The PDK used here is IHP SG13G2 with a modified .lib file: the timing, capacitance and power values were changed, while the .lef, .gds and wire RC files are unchanged. All results below are for the modified .lib, and differ from what the original PDK gives.

===== src/rtl/snake_body_engine.sv =====
// Snake body engine: owns head, segment history, growth, self-collision and the 8x8 occupancy bitmap.
// Optional build macro WALL_DEATH_EN: a move that would wrap across the board edge kills the snake instead.
module snake_body_engine #(
   parameter int MAX_LEN  = 16,
   parameter int INIT_LEN = 3,
   parameter int START_X  = 3,
   parameter int START_Y  = 3
) (
   input  logic       clk_snake,
   input  logic       reset,
   input  logic       step,
   input  logic [1:0] dir,
   input  logic       food_collide,
   output logic [2:0] head_x,
   output logic [2:0] head_y,
   output logic [7:0] row_1,
   output logic [7:0] row_2,
   output logic [7:0] row_3,
   output logic [7:0] row_4,
   output logic [7:0] row_5,
   output logic [7:0] row_6,
   output logic [7:0] row_7,
   output logic [7:0] row_8,
   output logic [5:0] length,
   output logic       busy,
   output logic       game_over
);

   localparam int IW = (MAX_LEN > 1) ? $clog2(MAX_LEN) : 1;

   typedef enum logic [2:0] {IDLE, MOVE, RENDER, COMMIT, DEAD} state_t;

   state_t       state_r;
   state_t       next_state_s;
   logic [2:0]   seg_x_r [MAX_LEN];
   logic [2:0]   seg_y_r [MAX_LEN];
   logic [5:0]   length_r;
   logic [1:0]   cur_dir_r;
   logic         grow_pending_r;
   logic         food_prev_r;
   logic [IW-1:0] index_r;
   logic [63:0]  shadow_r;
   logic         hit_r;
   logic [7:0]   rows_r [8];
   logic         busy_r;
   logic         game_over_r;
   logic [2:0]   next_x_s;
   logic [2:0]   next_y_s;
   logic         wall_hit_s;

   function automatic logic [7:0] init_row();
      logic [7:0] r;
      r = 8'd0;
      for (int i = 0; i < INIT_LEN; i++) begin
         r[3'(START_X - i)] = 1'b1;
      end
      return r;
   endfunction

   // Candidate head position one cell along the current direction (3-bit wrap).
   always_comb begin
      next_x_s = seg_x_r[0];
      next_y_s = seg_y_r[0];
      case (cur_dir_r)
         2'b00:   next_x_s = seg_x_r[0] + 3'd1;
         2'b01:   next_y_s = seg_y_r[0] + 3'd1;
         2'b10:   next_x_s = seg_x_r[0] - 3'd1;
         2'b11:   next_y_s = seg_y_r[0] - 3'd1;
         default: next_x_s = seg_x_r[0];
      endcase
   end

`ifdef WALL_DEATH_EN
   assign wall_hit_s = ((cur_dir_r == 2'b00) && (seg_x_r[0] == 3'd7)) ||
                       ((cur_dir_r == 2'b01) && (seg_y_r[0] == 3'd7)) ||
                       ((cur_dir_r == 2'b10) && (seg_x_r[0] == 3'd0)) ||
                       ((cur_dir_r == 2'b11) && (seg_y_r[0] == 3'd0));
`else
   assign wall_hit_s = 1'b0;
`endif

   // State register.
   always_ff @(posedge clk_snake) begin
      if (!reset) begin
         state_r <= IDLE;
      end else begin
         state_r <= next_state_s;
      end
   end

   // Next-state decode.
   always_comb begin
      next_state_s = state_r;
      case (state_r)
         IDLE: begin
            if (step) next_state_s = MOVE;
            else      next_state_s = IDLE;
         end
         MOVE: begin
            if (wall_hit_s) next_state_s = DEAD;
            else            next_state_s = RENDER;
         end
         RENDER: begin
            if (6'(index_r) == (length_r - 6'd1)) next_state_s = COMMIT;
            else                                  next_state_s = RENDER;
         end
         COMMIT: begin
            if (hit_r) next_state_s = DEAD;
            else       next_state_s = IDLE;
         end
         DEAD:    next_state_s = DEAD;
         default: next_state_s = IDLE;
      endcase
   end

   // Segment history, growth latch, render walk and committed frame.
   always_ff @(posedge clk_snake) begin
      if (!reset) begin
         for (int i = 0; i < MAX_LEN; i++) begin
            seg_x_r[i] <= (i < INIT_LEN) ? 3'(START_X - i) : 3'd0;
            seg_y_r[i] <= (i < INIT_LEN) ? 3'(START_Y) : 3'd0;
         end
         for (int k = 0; k < 8; k++) begin
            rows_r[k] <= (k == START_Y) ? init_row() : 8'd0;
         end
         length_r       <= 6'(INIT_LEN);
         cur_dir_r      <= 2'b00;
         grow_pending_r <= 1'b0;
         food_prev_r    <= 1'b0;
         index_r        <= '0;
         shadow_r       <= 64'd0;
         hit_r          <= 1'b0;
         busy_r         <= 1'b0;
         game_over_r    <= 1'b0;
      end else begin
         food_prev_r <= food_collide;
         if ((state_r != DEAD) && food_collide && !food_prev_r) begin
            grow_pending_r <= 1'b1;
         end else if (state_r == MOVE) begin
            grow_pending_r <= 1'b0;
         end
         case (state_r)
            IDLE: begin
               if (step && (dir != (cur_dir_r ^ 2'b10))) cur_dir_r <= dir;
            end
            MOVE: begin
               shadow_r <= 64'd0;
               hit_r    <= 1'b0;
               index_r  <= '0;
               if (!wall_hit_s) begin
                  for (int i = 1; i < MAX_LEN; i++) begin
                     seg_x_r[i] <= seg_x_r[i-1];
                     seg_y_r[i] <= seg_y_r[i-1];
                  end
                  seg_x_r[0] <= next_x_s;
                  seg_y_r[0] <= next_y_s;
                  // Shifting always keeps the old tail in the buffer; growing just extends the live length over it.
                  if (grow_pending_r && (length_r < 6'(MAX_LEN))) length_r <= length_r + 6'd1;
               end
            end
            RENDER: begin
               shadow_r[{seg_y_r[index_r], seg_x_r[index_r]}] <= 1'b1;
               if ((index_r != '0) &&
                   ({seg_y_r[index_r], seg_x_r[index_r]} == {seg_y_r[0], seg_x_r[0]})) begin
                  hit_r <= 1'b1;
               end
               index_r <= index_r + 1'b1;
            end
            COMMIT: begin
               for (int k = 0; k < 8; k++) begin
                  rows_r[k] <= shadow_r[k*8 +: 8];
               end
            end
            default: ;
         endcase
         busy_r      <= (next_state_s == MOVE) || (next_state_s == RENDER) || (next_state_s == COMMIT);
         game_over_r <= (next_state_s == DEAD);
      end
   end

   assign head_x    = seg_x_r[0];
   assign head_y    = seg_y_r[0];
   assign length    = length_r;
   assign busy      = busy_r;
   assign game_over = game_over_r;
   assign row_1     = rows_r[0];
   assign row_2     = rows_r[1];
   assign row_3     = rows_r[2];
   assign row_4     = rows_r[3];
   assign row_5     = rows_r[4];
   assign row_6     = rows_r[5];
   assign row_7     = rows_r[6];
   assign row_8     = rows_r[7];

endmodule


===== config.mk =====
export PLATFORM = ihp-sg13g2
export DESIGN_NAME = snake_body_engine
export DESIGN_NICKNAME = d
export VERILOG_FILES = /design/src/rtl/snake_body_engine.sv
export SDC_FILE = /design/constraint.sdc
export NUM_CORES = 1
export LEC_CHECK = 0
export BUFFER_PORTS_ARGS = -buffer_cell sg13g2_buf_2
export CAP_MARGIN = 25
export CELL_PAD_IN_SITES_DETAIL_PLACEMENT = 1
export CELL_PAD_IN_SITES_GLOBAL_PLACEMENT = 1
export CORE_MARGIN = 20
export CORE_UTILIZATION = 50
export CTS_BUF_LIST = sg13g2_buf_8
export DETAILED_ROUTE_END_ITERATION = 10
export LIB_FILES = /design/modified/sg13g2_stdcell_typ_1p20V_25C.lib
export PLACE_DENSITY = 0.8
export SYNTH_ARGS = -nofsm -noshare
export SYNTH_HDL_FRONTEND = slang
export SYNTH_SLANG_ARGS = --single-unit

===== constraint.sdc =====
create_clock -name clk_snake -period 1.8 [get_ports clk_snake]
set_clock_uncertainty 0.2 [all_clocks]
set_input_delay 0 -clock clk_snake [delete_from_list [all_inputs] [get_ports clk_snake]]
set_output_delay 0 -clock clk_snake [all_outputs]
set_load 0.02 [all_outputs]

===== ihp-sg13g2_excerpts/config.mk =====
# Excerpt of ihp-sg13g2/config.mk
# A value set with ?= is a default, which the design's own settings replace.
export DONT_USE_CELLS += \
sg13g2_lgcp_1 \
sg13g2_sighold \
sg13g2_slgcp_1 \
sg13g2_dfrbp_2
export MIN_ROUTING_LAYER    ?= Metal2
export MAX_ROUTING_LAYER    ?= Metal5

===== ihp-sg13g2_excerpts/tech.lef =====
# Excerpt of ihp-sg13g2/lef/sg13g2_tech.lef
LAYER Metal2
  TYPE ROUTING ;
  DIRECTION VERTICAL ;
  PITCH 0.48 ;
  WIDTH 0.20 ;
END Metal2
LAYER Metal3
  TYPE ROUTING ;
  DIRECTION HORIZONTAL ;
  PITCH 0.42 ;
  WIDTH 0.20 ;
END Metal3
LAYER Metal4
  TYPE ROUTING ;
  DIRECTION VERTICAL ;
  PITCH 0.48 ;
  WIDTH 0.20 ;
END Metal4
LAYER Metal5
  TYPE ROUTING ;
  DIRECTION HORIZONTAL ;
  PITCH 0.42 ;
  WIDTH 0.20 ;
END Metal5
# Excerpt of ihp-sg13g2/lef/sg13g2_stdcell.lef
SITE CoreSite
  CLASS CORE ;
  SIZE 0.48 BY 3.78 ;
END CoreSite

===== ihp-sg13g2_excerpts/setRC.tcl =====
# Excerpt of ihp-sg13g2/setRC.tcl
# Resistance in kohm and capacitance in pF, per um of wire. Final timing uses extracted values instead.
set_layer_rc -layer Metal2 -resistance 2.53519E-03 -capacitance 1.69121E-04
set_layer_rc -layer Metal3 -resistance 1.54329E-03 -capacitance 1.82832E-04
set_layer_rc -layer Metal4 -resistance 6.31424E-04 -capacitance 1.66454E-04
set_layer_rc -layer Metal5 -resistance 6.84051E-04 -capacitance 8.57431E-05
set_wire_rc -signal -resistance 2.07259E-03 -capacitance 1.73072E-04
set_wire_rc -clock -resistance 2.48603E-03 -capacitance 1.44812E-04

===== ihp-sg13g2_excerpts/modified/cells.lib =====
/* modified .lib (not the original values) */
/* An excerpt, not the whole library; the values are the modified ones that the flow read. Cells:
   for some kinds of gate, the type with the most total area after synthesis of run 1. Some cells of
   the worst setup path after synthesis of run 1 are included. Delay tables are given for some arcs
   of that path, cut to the rows and columns near its slews and loads. Of an arc's conditions, only
   those that set its delay on the path are kept. Further tables are examples, with their first few
   index points only. Other cells, attributes and tables are omitted. */
/* /design/modified/sg13g2_stdcell_typ_1p20V_25C.lib (modified) */
library (sg13g2_stdcell_typ_1p20V_25C) {
  delay_model : table_lookup;
  capacitive_load_unit (1,pf);
  leakage_power_unit : "1pW";
  time_unit : "1ns";
  voltage_unit : "1V";
  nom_voltage : 1.2;
  power_lut_template (POWER_7x7ds1) {
    variable_1 : input_transition_time;
    variable_2 : total_output_net_capacitance;
  }
  lu_table_template (TIMING_DELAY_7x7ds1) {
    variable_1 : input_net_transition;
    variable_2 : total_output_net_capacitance;
  }
  power_lut_template (passive_POWER_7x1ds1) {
    variable_1 : input_transition_time;
  }
  cell (sg13g2_a21oi_1) {
    area : 9.072;
    cell_leakage_power : 139.662;
    pin (Y) {
      direction : "output";
      function : "!((A1*A2)+B1)";
      max_capacitance : 0.3;
      timing () {
        related_pin : "A1";
        timing_sense : negative_unate;
        timing_type : combinational;
        cell_rise (TIMING_DELAY_7x7ds1) {
          index_1 ("0.0186, 0.0966");
          index_2 ("0.001, 0.0234, 0.039");
          values ( \
            "0.0469102, 0.178703, 0.268736", \
            "0.0726478, 0.211162, 0.301619" \
          );
        }
      }
      internal_power () {
        related_pin : "B1";
        rise_power (POWER_7x7ds1) {
          index_1 ("0.0186, 0.0966");
          index_2 ("0.001, 0.0234, 0.039");
          values ( \
            "0.00231502, 0.00277691, 0.0027343", \
            "0.00225366, 0.00252001, 0.00256959" \
          );
        }
      }
    }
    pin (A1) {
      direction : "input";
      capacitance : 0.00337559;
    }
    pin (A2) {
      direction : "input";
      capacitance : 0.00341543;
    }
    pin (B1) {
      direction : "input";
      capacitance : 0.00322368;
    }
  }
  cell (sg13g2_and2_1) {
    area : 9.072;
    cell_leakage_power : 148.619;
    pin (X) {
      direction : "output";
      function : "(A*B)";
      max_capacitance : 0.3;
      timing () {
        related_pin : "A";
        timing_sense : positive_unate;
        timing_type : combinational;
        cell_rise (TIMING_DELAY_7x7ds1) {
          index_1 ("0.0186, 0.0966");
          index_2 ("0.001, 0.0234");
          values ( \
            "0.0570158, 0.116171", \
            "0.084699, 0.144691" \
          );
        }
      }
    }
    pin (A) {
      direction : "input";
      capacitance : 0.00249171;
    }
    pin (B) {
      direction : "input";
      capacitance : 0.0024854;
    }
  }
  cell (sg13g2_buf_1) {
    area : 7.2576;
    cell_leakage_power : 133.484;
    pin (X) {
      direction : "output";
      function : "A";
      max_capacitance : 0.3;
    }
    pin (A) {
      direction : "input";
      capacitance : 0.00196915;
    }
  }
  cell (sg13g2_buf_16) {
    area : 45.36;
    pin (X) {
      direction : "output";
      function : "A";
      max_capacitance : 4.8;
      timing () {
        related_pin : "A";
        timing_sense : positive_unate;
        timing_type : combinational;
        cell_rise (TIMING_DELAY_7x7ds1) {
          index_1 ("0.0186, 0.0966");
          index_2 ("0.001, 0.3744");
          values ( \
            "0.0408578, 0.0948577", \
            "0.0683353, 0.123206" \
          );
        }
      }
    }
    pin (A) {
      direction : "input";
      capacitance : 0.0148334;
    }
  }
  cell (sg13g2_dfrbpq_1) {
    area : 48.9888;
    cell_leakage_power : 1077.19;
    pin (Q) {
      direction : "output";
      function : "IQ";
      max_capacitance : 0.3;
      timing () {
        related_pin : "CLK";
        timing_sense : non_unate;
        timing_type : rising_edge;
        cell_rise (TIMING_DELAY_7x7ds1) {
          index_1 ("0.0186, 0.0966, 0.174");
          index_2 ("0.001, 0.0234");
          values ( \
            "0.182885, 0.259221", \
            "0.226843, 0.303851", \
            "0.256876, 0.333742" \
          );
        }
      }
    }
    pin (CLK) {
      direction : "input";
      capacitance : 0.00293586;
      internal_power () {
        rise_power (passive_POWER_7x1ds1) {
          index_1 ("0.0186, 0.0966, 0.174");
          values ( \
            "0.0195528, 0.0188691, 0.0189158" \
          );
        }
      }
    }
    pin (D) {
      direction : "input";
      capacitance : 0.0015048;
    }
    pin (RESET_B) {
      direction : "input";
      capacitance : 0.00539186;
    }
    ff (IQ,IQN) {
      clear : "RESET_B'";
      clocked_on : "CLK";
      next_state : "D";
    }
  }
  cell (sg13g2_inv_1) {
    area : 5.4432;
    cell_leakage_power : 124.116;
    pin (Y) {
      direction : "output";
      function : "!(A)";
      max_capacitance : 0.3;
      timing () {
        related_pin : "A";
        timing_sense : negative_unate;
        timing_type : combinational;
        cell_rise (TIMING_DELAY_7x7ds1) {
          index_1 ("0.0186, 0.0966");
          index_2 ("0.001, 0.0234");
          values ( \
            "0.0172743, 0.0713134", \
            "0.0334601, 0.106998" \
          );
        }
      }
    }
    pin (A) {
      direction : "input";
      capacitance : 0.00283878;
    }
  }
  cell (sg13g2_mux2_2) {
    area : 19.9584;
    pin (X) {
      direction : "output";
      function : "(!S*A0)+(S*A1)";
      max_capacitance : 0.6;
      timing () {
        related_pin : "A1";
        timing_sense : positive_unate;
        timing_type : combinational;
        cell_fall (TIMING_DELAY_7x7ds1) {
          index_1 ("0.0186, 0.0966");
          index_2 ("0.001, 0.0468, 0.078");
          values ( \
            "0.101874, 0.178881, 0.212909", \
            "0.130761, 0.208071, 0.24251" \
          );
        }
      }
    }
    pin (A0) {
      direction : "input";
      capacitance : 0.00274436;
    }
    pin (A1) {
      direction : "input";
      capacitance : 0.00284652;
    }
    pin (S) {
      direction : "input";
      capacitance : 0.00499176;
    }
  }
  cell (sg13g2_mux4_1) {
    area : 38.1024;
    cell_leakage_power : 785.808;
    pin (X) {
      direction : "output";
      function : "(A0*(!S0*!S1))+(A1*(S0*!S1))+(A2*(!S0*S1))+(A3*(S0*S1))";
      max_capacitance : 0.3;
      timing () {
        related_pin : "S0";
        timing_sense : negative_unate;
        timing_type : combinational;
        when : "(A2 * !A3 * S1)";
        cell_fall (TIMING_DELAY_7x7ds1) {
          index_1 ("0.0186, 0.0966");
          index_2 ("0.001, 0.0234");
          values ( \
            "0.169506, 0.239928", \
            "0.203952, 0.274251" \
          );
        }
      }
    }
    pin (A0) {
      direction : "input";
      capacitance : 0.00275458;
    }
    pin (A1) {
      direction : "input";
      capacitance : 0.00273214;
    }
    pin (A2) {
      direction : "input";
      capacitance : 0.00275324;
    }
    pin (A3) {
      direction : "input";
      capacitance : 0.00281438;
    }
    pin (S0) {
      direction : "input";
      capacitance : 0.00816629;
    }
    pin (S1) {
      direction : "input";
      capacitance : 0.00496787;
    }
  }
  cell (sg13g2_nand2_1) {
    area : 7.2576;
    cell_leakage_power : 138.118;
    pin (Y) {
      direction : "output";
      function : "!(A*B)";
      max_capacitance : 0.3;
      internal_power () {
        related_pin : "B";
        rise_power (POWER_7x7ds1) {
          index_1 ("0.0186, 0.0966, 0.174");
          index_2 ("0.001, 0.0234");
          values ( \
            "0.00322249, 0.00346623", \
            "0.00297048, 0.00324134", \
            "0.00316267, 0.00313947" \
          );
        }
      }
    }
    pin (A) {
      direction : "input";
      capacitance : 0.00303023;
    }
    pin (B) {
      direction : "input";
      capacitance : 0.00312703;
    }
  }
  cell (sg13g2_nand2b_1) {
    area : 9.072;
    pin (Y) {
      direction : "output";
      function : "!(!A_N*B)";
      max_capacitance : 0.3;
      timing () {
        related_pin : "A_N";
        timing_sense : positive_unate;
        timing_type : combinational;
        cell_fall (TIMING_DELAY_7x7ds1) {
          index_1 ("0.0186, 0.0966, 0.174");
          index_2 ("0.001, 0.0234");
          values ( \
            "0.0632768, 0.160273", \
            "0.0958067, 0.193402", \
            "0.115988, 0.213884" \
          );
        }
      }
    }
    pin (A_N) {
      direction : "input";
      capacitance : 0.00235429;
    }
    pin (B) {
      direction : "input";
      capacitance : 0.00317664;
    }
  }
  cell (sg13g2_nand3_1) {
    area : 9.072;
    pin (Y) {
      direction : "output";
      function : "!(A*B*C)";
      max_capacitance : 0.3;
      timing () {
        related_pin : "C";
        timing_sense : negative_unate;
        timing_type : combinational;
        cell_fall (TIMING_DELAY_7x7ds1) {
          index_1 ("0.0966, 0.174, 0.3294");
          index_2 ("0.001, 0.0234");
          values ( \
            "0.0837218, 0.226001", \
            "0.100888, 0.252685", \
            "0.124481, 0.298383" \
          );
        }
      }
    }
    pin (A) {
      direction : "input";
      capacitance : 0.00302376;
    }
    pin (B) {
      direction : "input";
      capacitance : 0.00315996;
    }
    pin (C) {
      direction : "input";
      capacitance : 0.00312813;
    }
  }
  cell (sg13g2_nor2_1) {
    area : 7.2576;
    cell_leakage_power : 145.116;
    pin (Y) {
      direction : "output";
      function : "!(A+B)";
      max_capacitance : 0.3;
      timing () {
        related_pin : "A";
        timing_sense : negative_unate;
        timing_type : combinational;
        cell_rise (TIMING_DELAY_7x7ds1) {
          index_1 ("0.0186, 0.0966, 0.174");
          index_2 ("0.001, 0.0234");
          values ( \
            "0.0515959, 0.212688", \
            "0.080701, 0.250969", \
            "0.0965156, 0.284371" \
          );
        }
      }
    }
    pin (A) {
      direction : "input";
      capacitance : 0.00252376;
    }
    pin (B) {
      direction : "input";
      capacitance : 0.00242282;
    }
  }
  cell (sg13g2_o21ai_1) {
    area : 9.072;
    cell_leakage_power : 127.906;
    pin (Y) {
      direction : "output";
      function : "!((A1+A2)*B1)";
      max_capacitance : 0.3;
      timing () {
        related_pin : "A2";
        timing_sense : negative_unate;
        timing_type : combinational;
        cell_rise (TIMING_DELAY_7x7ds1) {
          index_1 ("0.0186, 0.0966, 0.174");
          index_2 ("0.001, 0.0234");
          values ( \
            "0.0543899, 0.201219", \
            "0.0817446, 0.234353", \
            "0.100944, 0.266719" \
          );
        }
      }
    }
    pin (A1) {
      direction : "input";
      capacitance : 0.0034727;
    }
    pin (A2) {
      direction : "input";
      capacitance : 0.00344082;
    }
    pin (B1) {
      direction : "input";
      capacitance : 0.00330592;
    }
  }
  cell (sg13g2_or2_1) {
    area : 9.072;
    cell_leakage_power : 140.172;
    pin (X) {
      direction : "output";
      function : "(A+B)";
      max_capacitance : 0.3;
      timing () {
        related_pin : "A";
        timing_sense : positive_unate;
        timing_type : combinational;
        cell_rise (TIMING_DELAY_7x7ds1) {
          index_1 ("0.0186, 0.0966, 0.174");
          index_2 ("0.001, 0.0234, 0.039");
          values ( \
            "0.0467844, 0.101543, 0.137592", \
            "0.0776302, 0.132823, 0.168917", \
            "0.0975225, 0.153437, 0.189496" \
          );
        }
      }
    }
    pin (A) {
      direction : "input";
      capacitance : 0.00288844;
    }
    pin (B) {
      direction : "input";
      capacitance : 0.00268763;
    }
  }
  cell (sg13g2_tiehi) {
    area : 7.2576;
    cell_leakage_power : 90.5831;
    pin (L_HI) {
      direction : "output";
      function : "1";
    }
  }
  cell (sg13g2_xor2_1) {
    area : 14.5152;
    cell_leakage_power : 221.78;
    pin (X) {
      direction : "output";
      function : "(A^B)";
      max_capacitance : 0.3;
      timing () {
        related_pin : "A";
        timing_sense : non_unate;
        timing_type : combinational;
        cell_rise (TIMING_DELAY_7x7ds1) {
          index_1 ("0.0186, 0.0966, 0.174");
          index_2 ("0.001, 0.0234, 0.039");
          values ( \
            "0.0675351, 0.219267, 0.323188", \
            "0.100441, 0.257332, 0.361591", \
            "0.120577, 0.289374, 0.394506" \
          );
        }
      }
    }
    pin (A) {
      direction : "input";
      capacitance : 0.00591763;
    }
    pin (B) {
      direction : "input";
      capacitance : 0.00528968;
    }
  }
}

Results with the modified .lib:
---- Use of the excerpt's cells after synthesis of run 1 ----
instances and area
  cell type         count  total area (µm²)
  dfrbpq_1          247    12100.2
  nand2_1           278    2017.6
  a21oi_1           99     898.1
  mux4_1            23     876.4
  o21ai_1           75     680.4
  buf_1             79     573.4
  inv_1             75     408.2
  nor2_1            22     159.7
  nand2b_1          17     154.2
  xor2_1            10     145.2
  nand3_1           12     108.9
  buf_16            2      90.7
  and2_1            6      54.4
  mux2_2            2      39.9
  or2_1             2      18.1
  tiehi             1      7.3
  other types (17)  149    1846.3
  all cells         1099   20179.0

---- Worst setup path after synthesis of run 1, arc by arc ----
Ideal clock, no wire load.
launch
  path type ............................... flip-flop to flip-flop
  launch clock arrival .................... 0.0000 ns
arcs
  cell type  pins      edge in and out  input slew (ns)  load capacitance (pF)  arc delay (ns)  arrival at the output (ns)
  dfrbpq_1   CLK -> Q  rise -> rise     0.0000           0.0151                 0.2203          0.2203
  buf_16     A -> X    rise -> rise     0.0833           0.0767                 0.0747          0.2950
  buf_16     A -> X    rise -> rise     0.0259           0.0645                 0.0526          0.3477
  mux4_1     S0 -> X   rise -> fall     0.0220           0.0028                 0.1767          0.5244
  mux2_2     A1 -> X   fall -> fall     0.0330           0.0135                 0.1282          0.6526
  nand2b_1   A_N -> Y  fall -> fall     0.0456           0.0032                 0.0843          0.7369
  o21ai_1    A2 -> Y   fall -> rise     0.0370           0.0164                 0.1628          0.8997
  nand3_1    C -> Y    rise -> fall     0.1821           0.0097                 0.1618          1.0615
  o21ai_1    A2 -> Y   fall -> rise     0.1156           0.0015                 0.0899          1.1514
at the end point
  arrival ................................. 1.1514 ns
  required time ........................... 1.4485 ns
  slack ................................... 0.2971 ns

Results with the modified .lib:
==> run_results.csv, run 1 <==
group,metric,value,unit
worst_setup_path,critical-path-max-stage-delay,280,ps
timing,maxClockFrequency,585,MHz
cts,htreeDepth,3,
finish,final_core_utilization,0.612,
timing,post-route-period-util,0.950,
run,drv_cap,0,
timing,finalCriticalPeriod,1710,ps
hold_path,hp-class,"input port to flop",
worst_setup_path,crit_type,"flop to flop",
global_routing,grt_overflow,0,
timing,fin_hold_ws,38.6,ps
cts,cts-root-buf,"buf_8",
floorplanning,die_w,241,um
timing,drv_fanout,0,
synth,synthCells,1099,
synth,synth_compound_area_frac,0.118,
route,route.detailed.drc,0,
cts,clk_pin_slew,20,ps
placement,placed_cells,1465,
global_routing,grt_pass1_wl,61400,um
synth,synth-xor-area-share,0.0129,
pwr,ir_worst_vdd,0.0234,V
timing,slew_viol_final,0,
finish,area_growth,19.6,%
synth,synth_ff_type,"dfrbpq_1",
timing,slew_headroom,0.856,
cts,clockBufferDepth,3,
worst_setup_path,cp_slowest_cell,"dfrbpq_1",
synth,yosysUniqueCellTypes,33,
floorplanning,die_area,58000,um^2
global_routing,grt_max_degree,9,
status,status,"complete, no violations",
worst_setup_path,crit_arrival,1540,ps
worst_setup_path,r2r_slack,90,ps
synth,ys_seq_area_frac,0.600,
timing,tightest_slew,361,ps
worst_setup_path,cp_max_fo,6,
worst_setup_path,crit_chain,"buf_1, mux4_1, mux4_1, nor2_2, nand3b_1, buf_1, buf_1, o21ai_1",
worst_setup_path,path_buf_inv,3,
synth,yosysWarningCount,1,
pwr,power_frac_seq,0.729,
placement,hpwl,30500,um
floorplanning,pin_count,84,
floorplanning,num_rows,52,
finish,final_common_cell,"nand2_1",
synth,synth_comb_area_leader,"simple AND/OR/NAND/NOR gates",
route,wire_per_inst,25.8,um
synth,syn_area_per_cell,18.4,um^2
route,first_iter_violations,384,
finish,drive_above_1_share,0.120,
global_routing,grtUsageTotal,0.0886,
placement,placed_cell_area,22900,um^2
synth,yosys.area_share.simple,0.144,
pwr,p_switching,1.74,mW
pwr,power.total,18.2,mW
floorplanning,initial_core_util,0.512,
worst_setup_path,endpoint_kind,"flop",
pwr,power_density,753,nW/um^2
placement,place_congestion,0.488,
route,dr.pass1.iters,4,
finish,nets,1527,
synth,synthMuxAreaShare,0.0652,
route,drt_wl_total,39300,um
cts,numCtsBuffers,40,
route,ant_nets,0,
global_routing,grt_pass1_vias,8996,
synth,ys_seq_elements,247,
finish,layout_common_cells,"nand2_1 (270), tiehi (247), dfrbpq_1 (245)",
worst_setup_path,crit_family,"multiplexers",
worst_setup_path,required,1630,ps
pwr,power.leakage,1460,nW
pwr,switching_share,0.0960,
route,vias,8350,
timing,setup-violations-final,0,
placement,io_buffers,83,
timing,hold_violations,0,
finish,final_cell_area,24100,um^2
finish,n_antenna_cell,0,
finish,finalNonFillerCells,1521,
worst_setup_path,cp-start-kind,"flop",
pwr,p_int,16.4,mW
worst_setup_path,crit_top_cell,"buf_1",
global_routing,grt_antenna_before_repair,0,
pwr,p_clk_frac,0.234,
floorplanning,taps,0,
pwr,power_frac_comb,0.037,
floorplanning,coreArea,39400,um^2
cts,cts.sinks,247,
floorplanning,dieHeight,241,um
cts,cts_tree,"built",
synth,syn_area,20200,um^2
route,viasPerCell,5.49,
cts,clock_latency,190,ps
[what timing repair did]
action                     4_1_cts  5_1_grt
hold endpoints to repair        20        0
gates resized for setup          7       21
setup endpoints to repair       20       64
setup buffers                    2        5
hold buffers                     7        0
pin swaps                        0        2
[per-stage QoR]
step	TNS (ps)	setup WS, ps
finish	0	90.0
global route	-115	-21.2
CTS	0	2.20
detailed placement	-92.9	-35.7
global placement	0	35.2
floorplan	0	297
[flip-flops by register name (all words and copies together), names as in the netlist, named ones only]
name and flops:
seg_y_r 48, rows_r 64, grow_pending_r 1, hit_r 1, food_prev_r 1, shadow_r 64, state_r 3, index_r 4
cur_dir_r 2, busy 1, seg_x_r 48, length 6
[final cells by class]
type                            instances  area (um^2)
Multi-Input combinational cell        684         6930
Timing Repair Buffer                  224         1920
Fill cell                            2541        15300
Clock inverter                          1         5.44
Inverter                               77          423
Clock buffer                           41          967
Tie cell                              247         1790
Sequential cell                       247        12100
[cells by family after synthesis]
| family | count (synthesis) |
|---|---|
| buf+inv | 167 |
| other cells | 1 |
| xor+xnor | 18 |
| simple gates | 372 |
| mux | 47 |
| compound gates | 247 |
| flops | 247 |
[routing by layer]
layer	wire length, um	GRT usage	vias up
Metal5	0	0	-
Metal4	696	0.00105	0
Metal3	15900	0.132	91
Metal2	22600	0.232	3752
Metal1	-	-	4507
[power groups by stage]
| stage | Clock [mW] | Combinational [mW] | Sequential [mW] |
|---|---|---|---|
| floorplan | 0 | 0.473 | 13.3 |
| global placement | 0 | 0.621 | 13.4 |
| detailed placement | 0 | 0.632 | 13.4 |
| CTS | 4.30 | 0.655 | 13.3 |
| global route | 4.49 | 0.741 | 13.3 |
| finish | 4.25 | 0.676 | 13.3 |
[tightest hold or removal path, delay by kind of cell]
| family | cells | cell delay (ps) |
|---|---|---|
| buf+inv | 2 | 330 |
| compound gates | 1 | 40 |
[worst paths after layout]
check / start / to / cells past startpoint
min reg2reg: shadow_r[46]$_SDFFE_PN0P_ / shadow_r[46]$_SDFFE_PN0P_ / 2
max: flop / shadow_r[6]$_SDFFE_PN0P_ / 8
max reg2reg: flop / shadow_r[6]$_SDFFE_PN0P_ / 8
min: reset / length[0]$_SDFFE_PN1P_ / 3
[cells in the mapped netlist, types with 3 or more instances]
| master | count | area share |
|---|---|---|
| nand2_1 | 278 | 0.10 |
| dfrbpq_1 | 247 | 0.60 |
| a21oi_1 | 99 | 0.045 |
| buf_1 | 79 | 0.028 |
| inv_1 | 75 | 0.020 |
| o21ai_1 | 75 | 0.034 |
| a22oi_1 | 68 | 0.037 |
| mux4_1 | 23 | 0.043 |
| mux2_1 | 22 | 0.020 |
| nor2_1 | 22 | 0.0079 |
| nand2b_1 | 17 | 0.0076 |
| nand3_1 | 12 | 0.0054 |
| xor2_1 | 10 | 0.0072 |
| nand3b_1 | 9 | 0.0057 |
| xnor2_1 | 8 | 0.0058 |
| nor3_1 | 7 | 0.0031 |
| and2_1 | 6 | 0.0027 |
| a21o_1 | 5 | 0.0031 |
| nor2b_1 | 5 | 0.0022 |
| and3_1 | 4 | 0.0025 |
| buf_2 | 4 | 0.0018 |
| nand4_1 | 4 | 0.0022 |
| buf_4 | 3 | 0.0022 |
| nor4_1 | 3 | 0.0016 |
(Power assumes the default switching activity.)
==> run 2, diff against run 1 <==
--- a/config.mk
+++ b/config.mk
@@ -14,7 +14,7 @@
 export CTS_BUF_LIST = sg13g2_buf_8
 export DETAILED_ROUTE_END_ITERATION = 10
 export LIB_FILES = /design/modified/sg13g2_stdcell_typ_1p20V_25C.lib
-export PLACE_DENSITY = 0.8
+export PLACE_DENSITY = 0.88
 export SYNTH_ARGS = -nofsm -noshare
 export SYNTH_HDL_FRONTEND = slang
 export SYNTH_SLANG_ARGS = --single-unit
Results with the modified .lib:
==> run 2 against run 1 <==
Net effect: register-to-register slack got worse by 70 ps; final area increased by 0.38%; sequential power about the same; non-clock buffer count increased by 19; first-iteration DRC count increased by 35%; sequential cell count unchanged; die area unchanged; power increased by 0.36%; core utilization increased by 0.23 points; combinational power increased by 3.3%; critical endpoint is now hit_r$_SDFFE_PN0P_.
==> run_results.csv, run 2 (synthesis gave the netlist of run 1 again) <==
group,metric,value,unit
pwr,p_switching,1.80,mW
status,status,"complete, no violations",
placement,placed_cells,1480,
floorplanning,num_rows,52,
timing,slew_headroom,0.835,
floorplanning,dieHeight,241,um
pwr,power.total,18.2,mW
timing,fin_hold_ws,110,ps
finish,final_common_cell,"nand2_1",
hold_path,hp-class,"input port to flop",
placement,place_congestion,0.491,
worst_setup_path,crit_arrival,1600,ps
worst_setup_path,required,1630,ps
global_routing,grt_max_degree,9,
finish,largestRegisters,"rows_r x64, shadow_r x64",
worst_setup_path,cp_max_fo,7,
cts,clock_latency,190,ps
floorplanning,initial_core_util,0.512,
finish,area_growth,20.1,%
finish,n_antenna_cell,0,
placement,placed_cell_area,23000,um^2
cts,clockBufferDepth,3,
finish,finalNonFillerCells,1540,
pwr,ir_worst_vdd,0.0109,V
pwr,power_density,753,nW/um^2
route,dr.pass1.iters,4,
pwr,power_frac_seq,0.727,
timing,drv_fanout,0,
timing,maxClockFrequency,563,MHz
route,drt_wl_total,42900,um
timing,rsz0062_at_grt,"true",
placement,io_buffers,83,
timing,tightest_slew,413,ps
pwr,p_clk_frac,0.235,
run,drv_cap,0,
cts,htreeDepth,3,
floorplanning,pin_count,84,
route,first_iter_violations,520,
floorplanning,die_area,58000,um^2
pwr,power_frac_comb,0.038,
timing,post-route-period-util,0.987,
cts,numCtsBuffers,40,
pwr,switching_share,0.0988,
route,ant_nets,0,
finish,final_cell_area,24200,um^2
cts,cts.sinks,247,
timing,slew_viol_final,0,
pwr,p_int,16.4,mW
worst_setup_path,endpoint_kind,"flop",
route,viasPerCell,5.84,
timing,hold_violations,0,
worst_setup_path,crit_type,"flop to flop",
finish,multi_input_area,6890,um^2
floorplanning,die_w,241,um
pwr,power.leakage,1440,nW
floorplanning,coreArea,39400,um^2
finish,fillers,2542,
route,route.detailed.drc,0,
cts,clk_pin_slew,20,ps
timing,finalCriticalPeriod,1780,ps
finish,seq_area,12100,um^2
finish,nets,1546,
timing,setup-violations-final,0,
global_routing,grtUsageTotal,0.0958,
global_routing,grt_overflow,0,
global_routing,grt_pass1_wl,65800,um
route,wire_per_inst,27.8,um
floorplanning,taps,0,
worst_setup_path,cp-start-kind,"flop",
cts,cts-root-buf,"buf_8",
route,vias,8998,
finish,layout_common_cells,"nand2_1 (277), tiehi (247), dfrbpq_1 (244)",
timing,setup_tns,0,ps
cts,cts_tree,"built",
global_routing,grt_pass1_vias,9177,
global_routing,grt_antenna_before_repair,0,
finish,drive_above_1_share,0.107,
placement,hpwl,31500,um
[run 2: cell count changes in the layout (fill, tap and decap cells not counted), sizes merged]
cell / before / now
buf: 258 / 277
[run 2: final timing paths]
path	start	end	slack, ps	cells after the start
setup / recovery	flop	hit_r$_SDFFE_PN0P_	20	9
hold / removal	dir[1]	cur_dir_r[1]$_SDFFE_PN0P_	110	4
setup reg to reg	flop	hit_r$_SDFFE_PN0P_	20	9
hold reg to reg	shadow_r[2]$_SDFFE_PN0P_	shadow_r[2]$_SDFFE_PN0P_	120	2
[run 2: power by group through the flow]
| stage | sequential (mW) | clock, mW | combinational, mW |
|---|---|---|---|
| after detailed placement | 13.4 | 0 | 0.641 |
| after global routing | 13.3 | 4.50 | 0.759 |
| final | 13.3 | 4.29 | 0.698 |
| after CTS | 13.3 | 4.29 | 0.667 |
| after floorplan | 13.3 | 0 | 0.473 |
| after global placement | 13.4 | 0 | 0.625 |
[run 2: what timing repair did]
action                                  4_1_cts  5_1_grt
hold buffers                                  7        0
gates resized for setup                       6       12
hold endpoints to repair                     17        0
setup buffers                                 2       10
pin swaps                                     2        8
endpoints found under the setup margin       18       31
[run 2: cell type report]
class,instances,share of cell area
tie cells,247,0.0740
flip-flops and latches,247,0.500
repair buffers,243,0.0846
inverters,77,0.0174
clock inverters,1,0.000225
clock buffers,41,0.0399
multi-input cells,684,0.284
[run 2: per-stage QoR]
stage                     worst slack, ps  utilization
after floorplan                       297            -
after detailed placement             -144        0.583
after CTS                            7.72        0.612
final                                23.4        0.614
after global placement               10.3        0.583
after global routing                -75.1        0.614
[run 2: layer usage]
metal | share of wire | track usage | wire [um]
Metal4 | 0.036 | 0.00278 | 1550
Metal2 | 0.58 | 0.267 | 24900
Metal3 | 0.38 | 0.129 | 16400
Metal5 | 0 | 0 | 0
[run 2: worst max-delay path, stage by stage (launching register included)]
cell and delay, ps:
dfrbpq_2 270, buf_4 110, mux2_1 150, mux4_1 240, buf_1 80, buf_1 50, mux2_1 110, xor2_1 130
or4_1 180, o21ai_1 100
